File: src/rtl/fpu_writeback_queue_if.sv
// Bundle between the FPU issue/result side and the register file writeback queue.
// The master modport is the FPU side; the slave modport is the queue.
interface fpu_writeback_queue_if #(
    parameter int DEPTH  = 4,
    parameter int DATA_W = 32
) ();
    logic                       issue_valid;
    logic [4:0]                 issue_rd;
    logic [4:0]                 query_rs1;
    logic [4:0]                 query_rs2;
    logic [4:0]                 query_rs3;
    logic                       issue_stall;

    logic                       res0_valid;
    logic                       res0_ready;
    logic [4:0]                 res0_rd;
    logic [DATA_W-1:0]          res0_data;

    logic                       res1_valid;
    logic                       res1_ready;
    logic [4:0]                 res1_rd;
    logic [DATA_W-1:0]          res1_data;

    logic                       reg_write;
    logic [4:0]                 write_reg;
    logic [DATA_W-1:0]          write_data;
    logic [$clog2(DEPTH):0]     wb_count;

    modport master (
        output issue_valid, issue_rd, query_rs1, query_rs2, query_rs3,
        output res0_valid, res0_rd, res0_data,
        output res1_valid, res1_rd, res1_data,
        input  issue_stall, res0_ready, res1_ready,
        input  reg_write, write_reg, write_data, wb_count
    );

    modport slave (
        input  issue_valid, issue_rd, query_rs1, query_rs2, query_rs3,
        input  res0_valid, res0_rd, res0_data,
        input  res1_valid, res1_rd, res1_data,
        output issue_stall, res0_ready, res1_ready,
        output reg_write, write_reg, write_data, wb_count
    );
endinterface

File: src/rtl/fpu_writeback_queue.sv
// In-order FIFO merging two FPU result sources into one register file write port, plus pending-write scoreboard.
// Latency: accept to reg_write strobe is 1 edge, scoreboard clear at the 2nd edge; drains one entry per cycle.
// Backpressure: readies derive from registered free space only (no same-cycle dequeue credit); res1 yields to res0.
module fpu_writeback_queue #(
    parameter int DEPTH  = 4,
    parameter int DATA_W = 32
) (
    input  logic                   clk,
    input  logic                   rst,
    fpu_writeback_queue_if.slave   bus
);
    localparam int PTR_W = $clog2(DEPTH);
    localparam int CNT_W = PTR_W + 1;

    typedef struct packed {
        logic [4:0]        rd;
        logic [DATA_W-1:0] dat;
    } wb_entry_t;

    wb_entry_t          r_mem [DEPTH];
    logic [PTR_W-1:0]   r_wr_ptr;
    logic [PTR_W-1:0]   r_rd_ptr;
    logic [CNT_W-1:0]   r_count;
    logic [31:0]        r_pending;
    logic               r_reg_write;
    logic [4:0]         r_write_reg;
    logic [DATA_W-1:0]  r_write_data;

    logic [CNT_W-1:0]   w_free;
    logic               w_res0_rdy;
    logic               w_res1_rdy;
    logic               w_enq0;
    logic               w_enq1;
    logic               w_deq;
    logic [PTR_W-1:0]   w_wr_ptr1;
    logic [31:0]        w_pending_nxt;

    always_comb begin
        w_free     = CNT_W'(DEPTH) - r_count;
        w_res0_rdy = (w_free >= CNT_W'(1));
        // res1 must leave room for res0 whenever res0 is offering
        w_res1_rdy = bus.res0_valid ? (w_free >= CNT_W'(2)) : (w_free >= CNT_W'(1));
        w_enq0     = bus.res0_valid & w_res0_rdy;
        w_enq1     = bus.res1_valid & w_res1_rdy;
        w_deq      = (r_count != '0);
        w_wr_ptr1  = r_wr_ptr + PTR_W'(w_enq0);
    end

    // Set after clear so a same-edge issue to the committing register stays pending
    always_comb begin
        w_pending_nxt = r_pending;
        if (r_reg_write) begin
            w_pending_nxt[r_write_reg] = 1'b0;
        end
        if (bus.issue_valid) begin
            w_pending_nxt[bus.issue_rd] = 1'b1;
        end
    end

    always_ff @(posedge clk) begin
        if (w_enq0) begin
            r_mem[r_wr_ptr] <= {bus.res0_rd, bus.res0_data};
        end
        if (w_enq1) begin
            r_mem[w_wr_ptr1] <= {bus.res1_rd, bus.res1_data};
        end
    end

    always_ff @(posedge clk) begin
        if (rst) begin
            r_wr_ptr     <= '0;
            r_rd_ptr     <= '0;
            r_count      <= '0;
            r_pending    <= '0;
            r_reg_write  <= 1'b0;
            r_write_reg  <= '0;
            r_write_data <= '0;
        end else begin
            r_wr_ptr  <= r_wr_ptr + PTR_W'(w_enq0) + PTR_W'(w_enq1);
            r_count   <= r_count + CNT_W'(w_enq0) + CNT_W'(w_enq1) - CNT_W'(w_deq);
            r_pending <= w_pending_nxt;
            r_reg_write <= w_deq;
            if (w_deq) begin
                r_rd_ptr     <= r_rd_ptr + PTR_W'(1);
                r_write_reg  <= r_mem[r_rd_ptr].rd;
                r_write_data <= r_mem[r_rd_ptr].dat;
            end
        end
    end

    assign bus.issue_stall = r_pending[bus.query_rs1] | r_pending[bus.query_rs2] |
                             r_pending[bus.query_rs3] | r_pending[bus.issue_rd];
    assign bus.res0_ready  = w_res0_rdy;
    assign bus.res1_ready  = w_res1_rdy;
    assign bus.reg_write   = r_reg_write;
    assign bus.write_reg   = r_write_reg;
    assign bus.write_data  = r_write_data;
    assign bus.wb_count    = r_count;
endmodule

File: src/flat_wrapper.sv
// flat-port wrapper written by rule: the top's interface ports become plain ports
module fpu_writeback_queue_flat 
#(
    parameter int DEPTH  = 4,
    parameter int DATA_W = 32
)
  (clk, rst, bus_issue_valid, bus_issue_rd, bus_query_rs1, bus_query_rs2, bus_query_rs3, bus_res0_valid, bus_res0_rd, bus_res0_data, bus_res1_valid, bus_res1_rd, bus_res1_data, bus_issue_stall, bus_res0_ready, bus_res1_ready, bus_reg_write, bus_write_reg, bus_write_data, bus_wb_count);
  fpu_writeback_queue_if #(.DEPTH(DEPTH), .DATA_W(DATA_W)) bus_i ();
  input  logic clk;
  input  logic rst;
  input wire logic [$bits(bus_i.issue_valid)-1:0] bus_issue_valid;
  input wire logic [$bits(bus_i.issue_rd)-1:0] bus_issue_rd;
  input wire logic [$bits(bus_i.query_rs1)-1:0] bus_query_rs1;
  input wire logic [$bits(bus_i.query_rs2)-1:0] bus_query_rs2;
  input wire logic [$bits(bus_i.query_rs3)-1:0] bus_query_rs3;
  input wire logic [$bits(bus_i.res0_valid)-1:0] bus_res0_valid;
  input wire logic [$bits(bus_i.res0_rd)-1:0] bus_res0_rd;
  input wire logic [$bits(bus_i.res0_data)-1:0] bus_res0_data;
  input wire logic [$bits(bus_i.res1_valid)-1:0] bus_res1_valid;
  input wire logic [$bits(bus_i.res1_rd)-1:0] bus_res1_rd;
  input wire logic [$bits(bus_i.res1_data)-1:0] bus_res1_data;
  output wire logic [$bits(bus_i.issue_stall)-1:0] bus_issue_stall;
  output wire logic [$bits(bus_i.res0_ready)-1:0] bus_res0_ready;
  output wire logic [$bits(bus_i.res1_ready)-1:0] bus_res1_ready;
  output wire logic [$bits(bus_i.reg_write)-1:0] bus_reg_write;
  output wire logic [$bits(bus_i.write_reg)-1:0] bus_write_reg;
  output wire logic [$bits(bus_i.write_data)-1:0] bus_write_data;
  output wire logic [$bits(bus_i.wb_count)-1:0] bus_wb_count;
  assign bus_i.issue_valid = bus_issue_valid;
  assign bus_i.issue_rd = bus_issue_rd;
  assign bus_i.query_rs1 = bus_query_rs1;
  assign bus_i.query_rs2 = bus_query_rs2;
  assign bus_i.query_rs3 = bus_query_rs3;
  assign bus_i.res0_valid = bus_res0_valid;
  assign bus_i.res0_rd = bus_res0_rd;
  assign bus_i.res0_data = bus_res0_data;
  assign bus_i.res1_valid = bus_res1_valid;
  assign bus_i.res1_rd = bus_res1_rd;
  assign bus_i.res1_data = bus_res1_data;
  assign bus_issue_stall = bus_i.issue_stall;
  assign bus_res0_ready = bus_i.res0_ready;
  assign bus_res1_ready = bus_i.res1_ready;
  assign bus_reg_write = bus_i.reg_write;
  assign bus_write_reg = bus_i.write_reg;
  assign bus_write_data = bus_i.write_data;
  assign bus_wb_count = bus_i.wb_count;
  fpu_writeback_queue #(.DEPTH(DEPTH), .DATA_W(DATA_W)) u_core (.clk(clk), .rst(rst), .bus(bus_i));
endmodule
File: config.mk
export PLATFORM = asap7
export DESIGN_NAME = fpu_writeback_queue_flat
export DESIGN_NICKNAME = d
export VERILOG_FILES = /design/src/rtl/fpu_writeback_queue_if.sv /design/src/rtl/fpu_writeback_queue.sv /design/src/flat_wrapper.sv
export SDC_FILE = /design/constraint.sdc
export NUM_CORES = 1
export LEC_CHECK = 0
export ABC_AREA = 1
export BUFFER_PORTS_ARGS = -buffer_cell BUFx2_ASAP7_75t_R
export CORE_MARGIN = 1.5
export CORE_UTILIZATION = 50
export CORNER = BC
export DETAILED_ROUTE_END_ITERATION = 6
export PLACE_DENSITY = 0.8
export SYNTH_ARGS = -nofsm -noshare
export SYNTH_HDL_FRONTEND = slang
export SYNTH_SLANG_ARGS = --single-unit
File: constraint.sdc
# times in ps, capacitances in fF
create_clock -name clk -period 265 [get_ports clk]
set_input_delay 13.25 -clock clk [delete_from_list [all_inputs] [get_ports clk]]
set_output_delay 13.25 -clock clk [all_outputs]
set_load 3 [all_outputs]
==> flow_summary.toml, run 1 <==
[route]
antenna_left = 0
wl_m2_um = 1729
drt-pass1-iter-count = 4
wl_per_cell_um = 2.246
dr_wl_m4_um = 654
dr_wl_m3_um = 2860
via_per_inst = 7.240
drc = 0
wl_um = 5450
drtIter0Drc = 310
vias = 17560

[timing]
skew_ps = 6.571
fin_setup_tns_ps = -5.193
post-route-period-util_pct = 102.0
maxSlewHeadroom_pct = 32.20
worst_pin_slew_ps = 216.9
hold_ws_ps = 2.682
finalWorstSetupSlack_ps = -5.193
rsz0062_at_grt = "true"
slew_violations = 0
final.min_clock_period_ps = 270.2
hold_viol_final = 0
fmax_ghz = 3.701
setup-violations-final = 1

[worst_setup_path]
r2r_slack_ps = -5
path_class = "reg2reg"
ff2ff_path_depth = 12
worstReg2RegStart = "u_core.bus.wb_count[1]$_SDFF_PP0_"
crit_cells = 12
crit_family = "buffers and inverters"
arrival_ps = 339
crit_buf_inv = 4
reg2reg_to = "u_core.r_mem[0][13]$_DFFE_PP_"
critPathLaunchType = "flip-flop"
crit_path_cell_trace = "AND2x4 -> NAND2x2 -> BUFx3 -> NAND2x2 -> NOR2x1 -> XOR2x2 -> NOR2x2 -> BUFx3 -> AOI21x1 -> BUFx2 -> OAI21x1 -> BUFx2"
path_max_fanout = 19
crit_path_top_delay_cell = "DFFHQNx2"
cp-end-kind = "flip-flop"
required_ps = 333
slowest_delay_ps = 47

[floorplanning]
start_util_pct = 51.00
boundaryPins = 143
die-area_sq_um = 532.2
fp.coreArea_sq_um = 394.9
dieHeight_um = 23.07
die_x_um = 23.07
row_count = 73

[synth]
synth_cell_types = 26
syn-instance-count = 1700
synth.net_count = 1801
asyncSetResetFlopFracSynth_pct = 0
yosys_register_bits = 225
synth.avg_cell_area_sq_um = 0.1185
syn-cell-area_sq_um = 201.4
yosys_most_used_dff = "DFFHQNx1"
synth_warnings = 1
ys_seq_area_share_pct = 32.58

[power]
power.density_nw_per_um2 = 32370
clockPowerShare_pct = 12.9
p_comb_share_pct = 53.2
total_power_mw = 8.191
sequentialPowerShare_pct = 33.9
p_leak_nw = 151.3
p_int_mw = 4.907
p_sw_mw = 3.284
peakVddDrop_v = 0.01207
switching_share_pct = 40.09

[layout]
finish.utilization_pct = 64.08
diodes = 0
drive_gt1_share_pct = 38.68
fin_nets = 2367
area_growth_pct = 25.65
largest_reg_flops = 148
fin_cells = 2426
regMostFlops = "u_core.r_mem"
fill_cells = 1782

[place]
dp_cells = 1925
port_buffers = 142
globalplace.congestion = 0.5846
dpl.hpwl_um = 3357

[clock_tree]
numCtsBuffers = 27
root_buffer = "BUFx4"
tritoncts = "done"
clkTransAtPathRegs_ps = 12
htree_levels = 1
cts.sinks = 225
clock_path_buffers = 3
clock_latency_ps = 75

[hold_path]
hold_path.class = "in2reg"
hold_start = "bus_issue_rd[2]"
min_to = "u_core.r_pending[26]$_SDFF_PP0_"
hold_path_depth = 6

[global_route]
grt_max_degree = 63
grt_pass1_vias = 16430
grt-ovfl-total = 0
grt.total_usage_pct = 11.91
grt_first_pass_wirelength_um = 8363

[flow_run]
maxCapViolCount = 0

[outcome]
status = "finished with violations"
failed_checks = "setup timing"
## worst min-delay path: cells and delay by family
family | cells | cell delay [ps]
compound gates | 1 | 8
buf+inv | 3 | 38
simple gates | 2 | 27
## what timing repair did
action / in CTS / in global routing
hold buffers: 394 / 56
gates resized for setup: 0 / 21
setup endpoints to repair: 0 / 24
setup buffers: 0 / 8
endpoints found under the hold margin: 211 / 92
## layout by cell type, fill, tap and decap left out
cell type,count
AND2x2,49
AND2x4,1
AND3x1,19
AO21x1,189
AO32x1,21
AOI211x1,2
AOI21x1,172
BUFx2,600
BUFx24,1
BUFx3,50
BUFx4,3
BUFx4f,8
BUFx5,1
BUFx6f,15
BUFx8,24
DFFHQNx1,212
DFFHQNx2,13
FAx1,2
INVx1,188
INVx2,10
INVx3,1
NAND2x1,88
NAND2x2,5
NOR2x1,244
NOR2x2,3
NOR3x1,2
OA21x2,92
OA22x2,1
OAI21x1,214
OAI22x1,37
OR3x1,8
XOR2x2,5
## worst max path at each step
stage	from	end	slack, ps
5_1_grt	u_core.bus.wb_count[1]$_SDFF_PP0_	u_core.r_mem[0][13]$_DFFE_PP_	-11
2_1_floorplan	u_core.bus.wb_count[1]$_SDFF_PP0_	u_core.r_mem[3][16]$_DFFE_PP_	-0.08
4_1_cts	u_core.r_pending[17]$_SDFF_PP0_	bus_issue_stall	3
3_5_place_dp	u_core.bus.wb_count[1]$_SDFF_PP0_	u_core.r_mem[3][10]$_DFFE_PP_	12
6_report	u_core.bus.wb_count[1]$_SDFF_PP0_	u_core.r_mem[0][13]$_DFFE_PP_	-5
3_3_place_gp	u_core.bus.wb_count[1]$_SDFF_PP0_	u_core.r_mem[3][9]$_DFFE_PP_	18
## cell families (layout without fill, tap and decap cells)
| family | count (synthesis) | in the layout | synth area share [%] |
|---|---|---|---|
| buf+inv | 321 | 901 | 9.006 |
| simple gates | 419 | 419 | 18.45 |
| fa+ha+maj | 2 | 2 | 0.2027 |
| flops | 225 | 225 | 32.58 |
| compound gates | 728 | 728 | 39.37 |
| xor+xnor | 5 | 5 | 0.3982 |
## through the flow
step / setup slack, ps / cell area, sq um
detailed placement: 12.22 / 212.9
finish: -5.193 / 253.1
floorplan: -0.08468 / 201.7
CTS: 2.657 / 247.9
global placement: 18.22 / 212.9
global route: -10.84 / 253.1
## synth_stat cells, drive strengths merged (8+ instances only)
library cell	instances	area (sq um)
AND2	50	4.432
INV	199	8.748
DFFHQN	225	65.61
NAND2	93	8.311
OR3	8	0.6998
AND3	19	1.662
OAI21	214	24.96
NOR2	247	21.72
BUF	122	9.390
OA21	92	9.390
AO32	21	2.449
AOI21	172	20.06
OAI22	37	5.395
AO21	189	16.53
## power by group through the flow
stage               Sequential, mW  Clock, mW  Combinational, mW
CTS                           2.76       1.05               4.22
detailed placement            2.81          0               3.80
finish                        2.77       1.06               4.36
global placement              2.80          0               3.75
global route                  2.80       1.10               4.51
floorplan                     2.75          0               3.27
## layout make-up
class / count / area [sq um] / share of cell area (%)
inverters: 199 / 8.879 / 3.509
well taps: 146 / 4.257 / 1.682
repair buffers: 659 / 49.95 / 19.74
multi-input cells: 1154 / 117.8 / 46.56
clock buffers: 43 / 6.342 / 2.506
flip-flops and latches: 225 / 65.80 / 26.00
## layer usage
layer / up-vias / share of wire (%) / track usage [%]
M7: - / 0 / 0
M6: 2 / 0 / 0
M5: 2 / 3.8 / 3.038
M4: 187 / 12 / 2.438
M3: 1329 / 52 / 26.77
M2: 9286 / 32 / 25.05
M1: 6758 / - / -
Power figures use the tool's default switching activity.
==> run 2, diff against run 1 <==
==> constraint.sdc (replaced) <==
# times in ps, capacitances in fF
create_clock -name clk -period 265 [get_ports clk]
set_input_delay 13.25 -clock clk [delete_from_list [all_inputs] [get_ports clk]]
set_output_delay 13.25 -clock clk [all_outputs]
set_load 0.5 [all_outputs]
==> run 2 against run 1 <==
- the flow still finishes with violations (setup timing)
- core utilization is 0.42 points higher
- register-to-register slack better by 4 ps
- combinational power is essentially flat
- clock power barely moved
- die area unchanged
- first-iteration DRC count rose by 13%
- critical path depth fell by 1
- sequential share of layout area is 0.22 points lower
- sequential cell count unchanged
- routed wire length grew 1.6%
- final cell count increased by 0.37%
- maximum frequency increased by 1.6%
- critical path type unchanged
==> flow_summary.toml, run 2 (synthesized netlist as in run 1, its figures left out) <==
[layout]
final_cell_mix = "BUFx2, NOR2x1, DFFHQNx1"
drive_gt1_share_pct = 38.27
diodes = 0
fin_nets = 2376
final_common_cell = "BUFx2"
finish.utilization_pct = 64.51
design_area_sq_um = 254.7
area_growth_pct = 26.47
regMostFlops = "u_core.r_mem"
largest_reg_flops = 148

[worst_setup_path]
crit_family = "simple AND/OR/NAND/NOR gates"
arrival_ps = 325
path_class = "reg2reg"
cp-end-kind = "flip-flop"
critPathLaunchType = "flip-flop"
slowest_delay_ps = 43
crit_path_cell_trace = "BUFx3 -> NOR2x1 -> AND3x4 -> NOR2x1 -> NAND2x1 -> FAx1 -> AND2x2 -> BUFx3 -> BUFx6f -> OAI21x1 -> OAI22x1"
crit_path_top_delay_cell = "DFFHQNx2"
path_max_fanout = 18
r2r_slack_ps = -0.8
crit_buf_inv = 3
required_ps = 324

[global_route]
grt_max_degree = 75
grt_first_pass_wirelength_um = 8422
grt-ovfl-total = 0
grt_pass1_vias = 16610
grt.total_usage_pct = 11.98

[route]
dr_wl_m4_um = 693
wl_um = 5539
drt-pass1-iter-count = 4
wl_per_cell_um = 2.275
vias = 17850
drc = 0
drtIter0Drc = 351
dr_wl_m3_um = 2898
via_per_inst = 7.330
wl_m2_um = 1705
antenna_left = 0

[outcome]
failed_checks = "setup timing"
status = "finished with violations"

[power]
p_comb_share_pct = 53.0
p_sw_mw = 3.210
switching_share_pct = 39.21
clockPowerShare_pct = 13.1
sequentialPowerShare_pct = 33.9
p_int_mw = 4.975
p_leak_nw = 152.7
peakVddDrop_v = 0.01318
power.density_nw_per_um2 = 32130

[timing]
worst_pin_slew_ps = 159.9
post-route-period-util_pct = 100.3
fin_setup_tns_ps = -0.9955
maxSlewHeadroom_pct = 50.02
hold_viol_final = 0
slew_violations = 0
fmax_ghz = 3.762
setup-violations-final = 2
final.min_clock_period_ps = 265.8
skew_ps = 5.658
finalWorstSetupSlack_ps = -0.8292

[floorplanning]
row_count = 73
dieHeight_um = 23.07
die_x_um = 23.07
fp.coreArea_sq_um = 394.9
start_util_pct = 51.00
boundaryPins = 143
die-area_sq_um = 532.2

[flow_run]
maxCapViolCount = 0

[clock_tree]
clkTransAtPathRegs_ps = 12
cts.sinks = 225
clock_latency_ps = 75
clock_path_buffers = 3
numCtsBuffers = 27
root_buffer = "BUFx4"
htree_levels = 1
tritoncts = "done"

[place]
dpl.hpwl_um = 3431
pre_cts_ws_ps = 11.55
port_buffers = 142
globalplace.congestion = 0.5703
dpl_cell_area_sq_um = 213.5

[hold_path]
hold_path.class = "in2reg"
## run 2: worst reg2reg max path, stage delays in order (launching register included)
cell	delay, ps
DFFHQNx2	43
BUFx3	17
NOR2x1	12
AND3x4	22
NOR2x1	11
NAND2x1	14
FAx1	32
AND2x2	27
BUFx3	16
BUFx6f	19
OAI21x1	27
OAI22x1	13
## run 2: layout make-up
class	count	area (sq um)
repair buffers	668	51.54
clock buffers	43	6.415
fillers	1809	140.2
multi-input cells	1154	118.1
well taps	146	4.257
inverters	199	8.763
flip-flops and latches	225	65.67
## run 2: metal layers
layer,GRT usage (%),up-vias,share of wire [%]
M7,0.07386,-,0.054
M6,0.01153,2,0
M5,3.031,2,4.3
M4,2.604,235,13
M3,26.84,1398,52
M2,25.12,9437,31
M1,-,6775,-
## run 2: path summary, 6_finish.rpt
kind	depth (start not counted)	startpoint	to
min reg2reg	1	u_core.r_mem[0][23]$_DFFE_PP_	u_core.r_mem[0][23]$_DFFE_PP_
max reg2reg	11	u_core.bus.wb_count[1]$_SDFF_PP0_	u_core.r_mem[1][31]$_DFFE_PP_
min	7	bus_res0_data[15]	u_core.r_mem[3][15]$_DFFE_PP_
max	11	u_core.bus.wb_count[1]$_SDFF_PP0_	u_core.r_mem[1][31]$_DFFE_PP_
## run 2: power by group through the flow
stage	Sequential [mW]	Combinational (mW)	Clock, mW
final	2.77	4.34	1.07
after global routing	2.80	4.49	1.11
after CTS	2.76	4.14	1.07
after detailed placement	2.80	3.72	0
after global placement	2.79	3.68	0
after floorplan	2.75	3.15	0
## run 2: timing repair
action	in CTS	in global routing
endpoints found under the setup margin	0	42
hold buffers	395	52
setup buffers	0	19
gates resized for setup	0	5
hold endpoints to repair	195	80
## run 2: through the flow
step                      std cells  hold WS [ps]  power (mW)
final                          2435         2.952       8.185
after floorplan                1700         15.82       5.897
after detailed placement       1925         31.31       6.526
after CTS                      2363        -41.26       7.968
after global routing           2435        0.7660       8.406
after global placement         1925         30.72       6.474
==> run 3, diff against run 2 <==
Settings changed: PLACE_DENSITY 0.8 to 0.85.
==> run 3 against run 2 <==
- the flow now finishes without violations
- non-clock buffer count is 1 higher
- power increased by 4.0%
- routed wire length rose by 9.1%
- critical path type unchanged
- sequential power about the same
==> flow_summary.toml, run 3 (synthesized netlist as in run 1, its figures left out) <==
[timing]
finalWorstSetupSlack_ps = 2.319
fmax_ghz = 3.807
hold_ws_ps = 1.690
worst_pin_slew_ps = 101.5
slew_violations = 0
hold_viol_final = 0
rsz0062_at_grt = "true"
post-route-period-util_pct = 99.12
maxSlewHeadroom_pct = 68.28
final.min_clock_period_ps = 262.7
setup-violations-final = 0
skew_ps = 6.729

[layout]
drive_gt1_share_pct = 38.82
diodes = 0
multi_input_area_sq_um = 118.4
fin_nets = 2377
regMostFlops = "u_core.r_mem"
fill_cells = 1558
final_common_cell = "BUFx2"
final_cell_mix = "BUFx2, NOR2x1, DFFHQNx1"
design_area_sq_um = 256.6
fin_cells = 2441
largest_reg_flops = 148
regArea_sq_um = 65.70
area_growth_pct = 27.41

[place]
port_buffers = 142
dpl_cell_area_sq_um = 213.1
dp_cells = 1921
pre_cts_ws_ps = 12.17
dpl.hpwl_um = 3408
globalplace.congestion = 0.5965

[worst_setup_path]
crit_path_frequent_cell = "NAND2x2"
crit_path_cell_trace = "AND2x4 -> NAND2x2 -> BUFx6f -> NAND2x2 -> XOR2x2 -> NAND2x2 -> NOR2x2 -> BUFx6f -> AOI21x1 -> BUFx2 -> OAI21x1 -> BUFx2"
arrival_ps = 332
path_max_fanout = 11
path_class = "reg2reg"
cp-end-kind = "flip-flop"
slowest_delay_ps = 47
crit_path_top_delay_cell = "DFFHQNx2"
required_ps = 335
critPathLaunchType = "flip-flop"

[power]
total_power_mw = 8.516
peakVddDrop_v = 0.01471
p_leak_nw = 154.3
power.density_nw_per_um2 = 33190

[floorplanning]
start_util_pct = 51.00
die_x_um = 23.07
die-area_sq_um = 532.2
row_count = 73
dieHeight_um = 23.07
fp.coreArea_sq_um = 394.9
boundaryPins = 143

[clock_tree]
tritoncts = "done"
clock_path_buffers = 3
htree_levels = 1
cts.sinks = 225
numCtsBuffers = 27
clkTransAtPathRegs_ps = 12
root_buffer = "BUFx4"
clock_latency_ps = 75

[route]
via_per_inst = 7.517
wl_um = 6044
dr_wl_m4_um = 828
wl_m2_um = 1687
drc = 0
antenna_left = 0
drtIter0Drc = 343
dr_wl_m3_um = 3198
vias = 18350
drt-pass1-iter-count = 6
wl_per_cell_um = 2.476

[global_route]
grt_first_pass_wirelength_um = 8844
grt-ovfl-total = 0
grt_pass1_vias = 16970
grt.total_usage_pct = 12.71
grt_max_degree = 63

[outcome]
status = "complete, no violations"

[hold_path]
hold_path.class = "in2reg"

[flow_run]
maxCapViolCount = 0
-- run 3: cell types whose count changed in the layout (fill, tap and decap cells not counted), moves of 3 or more --
cell / change
BUFx3: -12
NOR2x1: -9
NOR2x2: +9
BUFx4f: +5
BUFx12: +3
BUFx2: +3
-- run 3: power by group --
group | switching (mW) | internal (mW)
registers | 0.438 | 2.36
logic | 2.41 | 2.10
clock network | 0.508 | 0.697
total | 3.36 | 5.16
-- run 3: per-stage QoR --
stage                     setup TNS, ps  util [%]
after global placement                0     53.97
after global routing             -8.874     64.98
final                                 0     64.98
after detailed placement              0     53.97
after floorplan                  -56.28         -
after CTS                             0     63.17
-- run 3: critical path: cells and delay by family (launching register included) --
family | cells | cell delay, ps
AO/OA/AOI/OAI | 2 | 20
buffers and inverters | 4 | 68
XOR/XNOR | 1 | 29
AND/OR/NAND/NOR | 5 | 85
flip-flops | 1 | 47
-- run 3: worst paths after layout --
| kind | from | end | slack (ps) | depth (start not counted) |
|---|---|---|---|---|
| worst max-delay path | u_core.bus.wb_count[1]$_SDFF_PP0_ | u_core.r_mem[2][31]$_DFFE_PP_ | 2 | 12 |
| worst min-delay path | bus_res0_data[7] | u_core.r_mem[1][7]$_DFFE_PP_ | 2 | 6 |
| worst max register to register | u_core.bus.wb_count[1]$_SDFF_PP0_ | u_core.r_mem[2][31]$_DFFE_PP_ | 2 | 12 |
| worst min register to register | u_core.r_mem[2][27]$_DFFE_PP_ | u_core.r_mem[2][27]$_DFFE_PP_ | 34 | 1 |
-- run 3: cell type report --
class / count / share of cell area (%)
clock buffers: 46 / 2.841
repair buffers: 669 / 20.26
inverters: 199 / 3.415
flip-flops and latches: 225 / 25.60
clock inverters: 2 / 0.07387
well taps: 146 / 1.659
multi-input cells: 1154 / 46.14
-- run 3: repair_timing --
item / CTS / global route
endpoints found under the setup margin: 0 / 68
resized for setup: 0 / 28
hold buffers: 396 / 59
hold endpoints to repair: 203 / 86
setup buffers: 0 / 15
-- run 3: metal layers --
metal	part of all wire (%)	track usage [%]
M7	0.066	0.1161
M6	0.033	0.01153
M5	5.3	3.831
M4	14	2.828
M3	53	28.84
M2	28	25.59
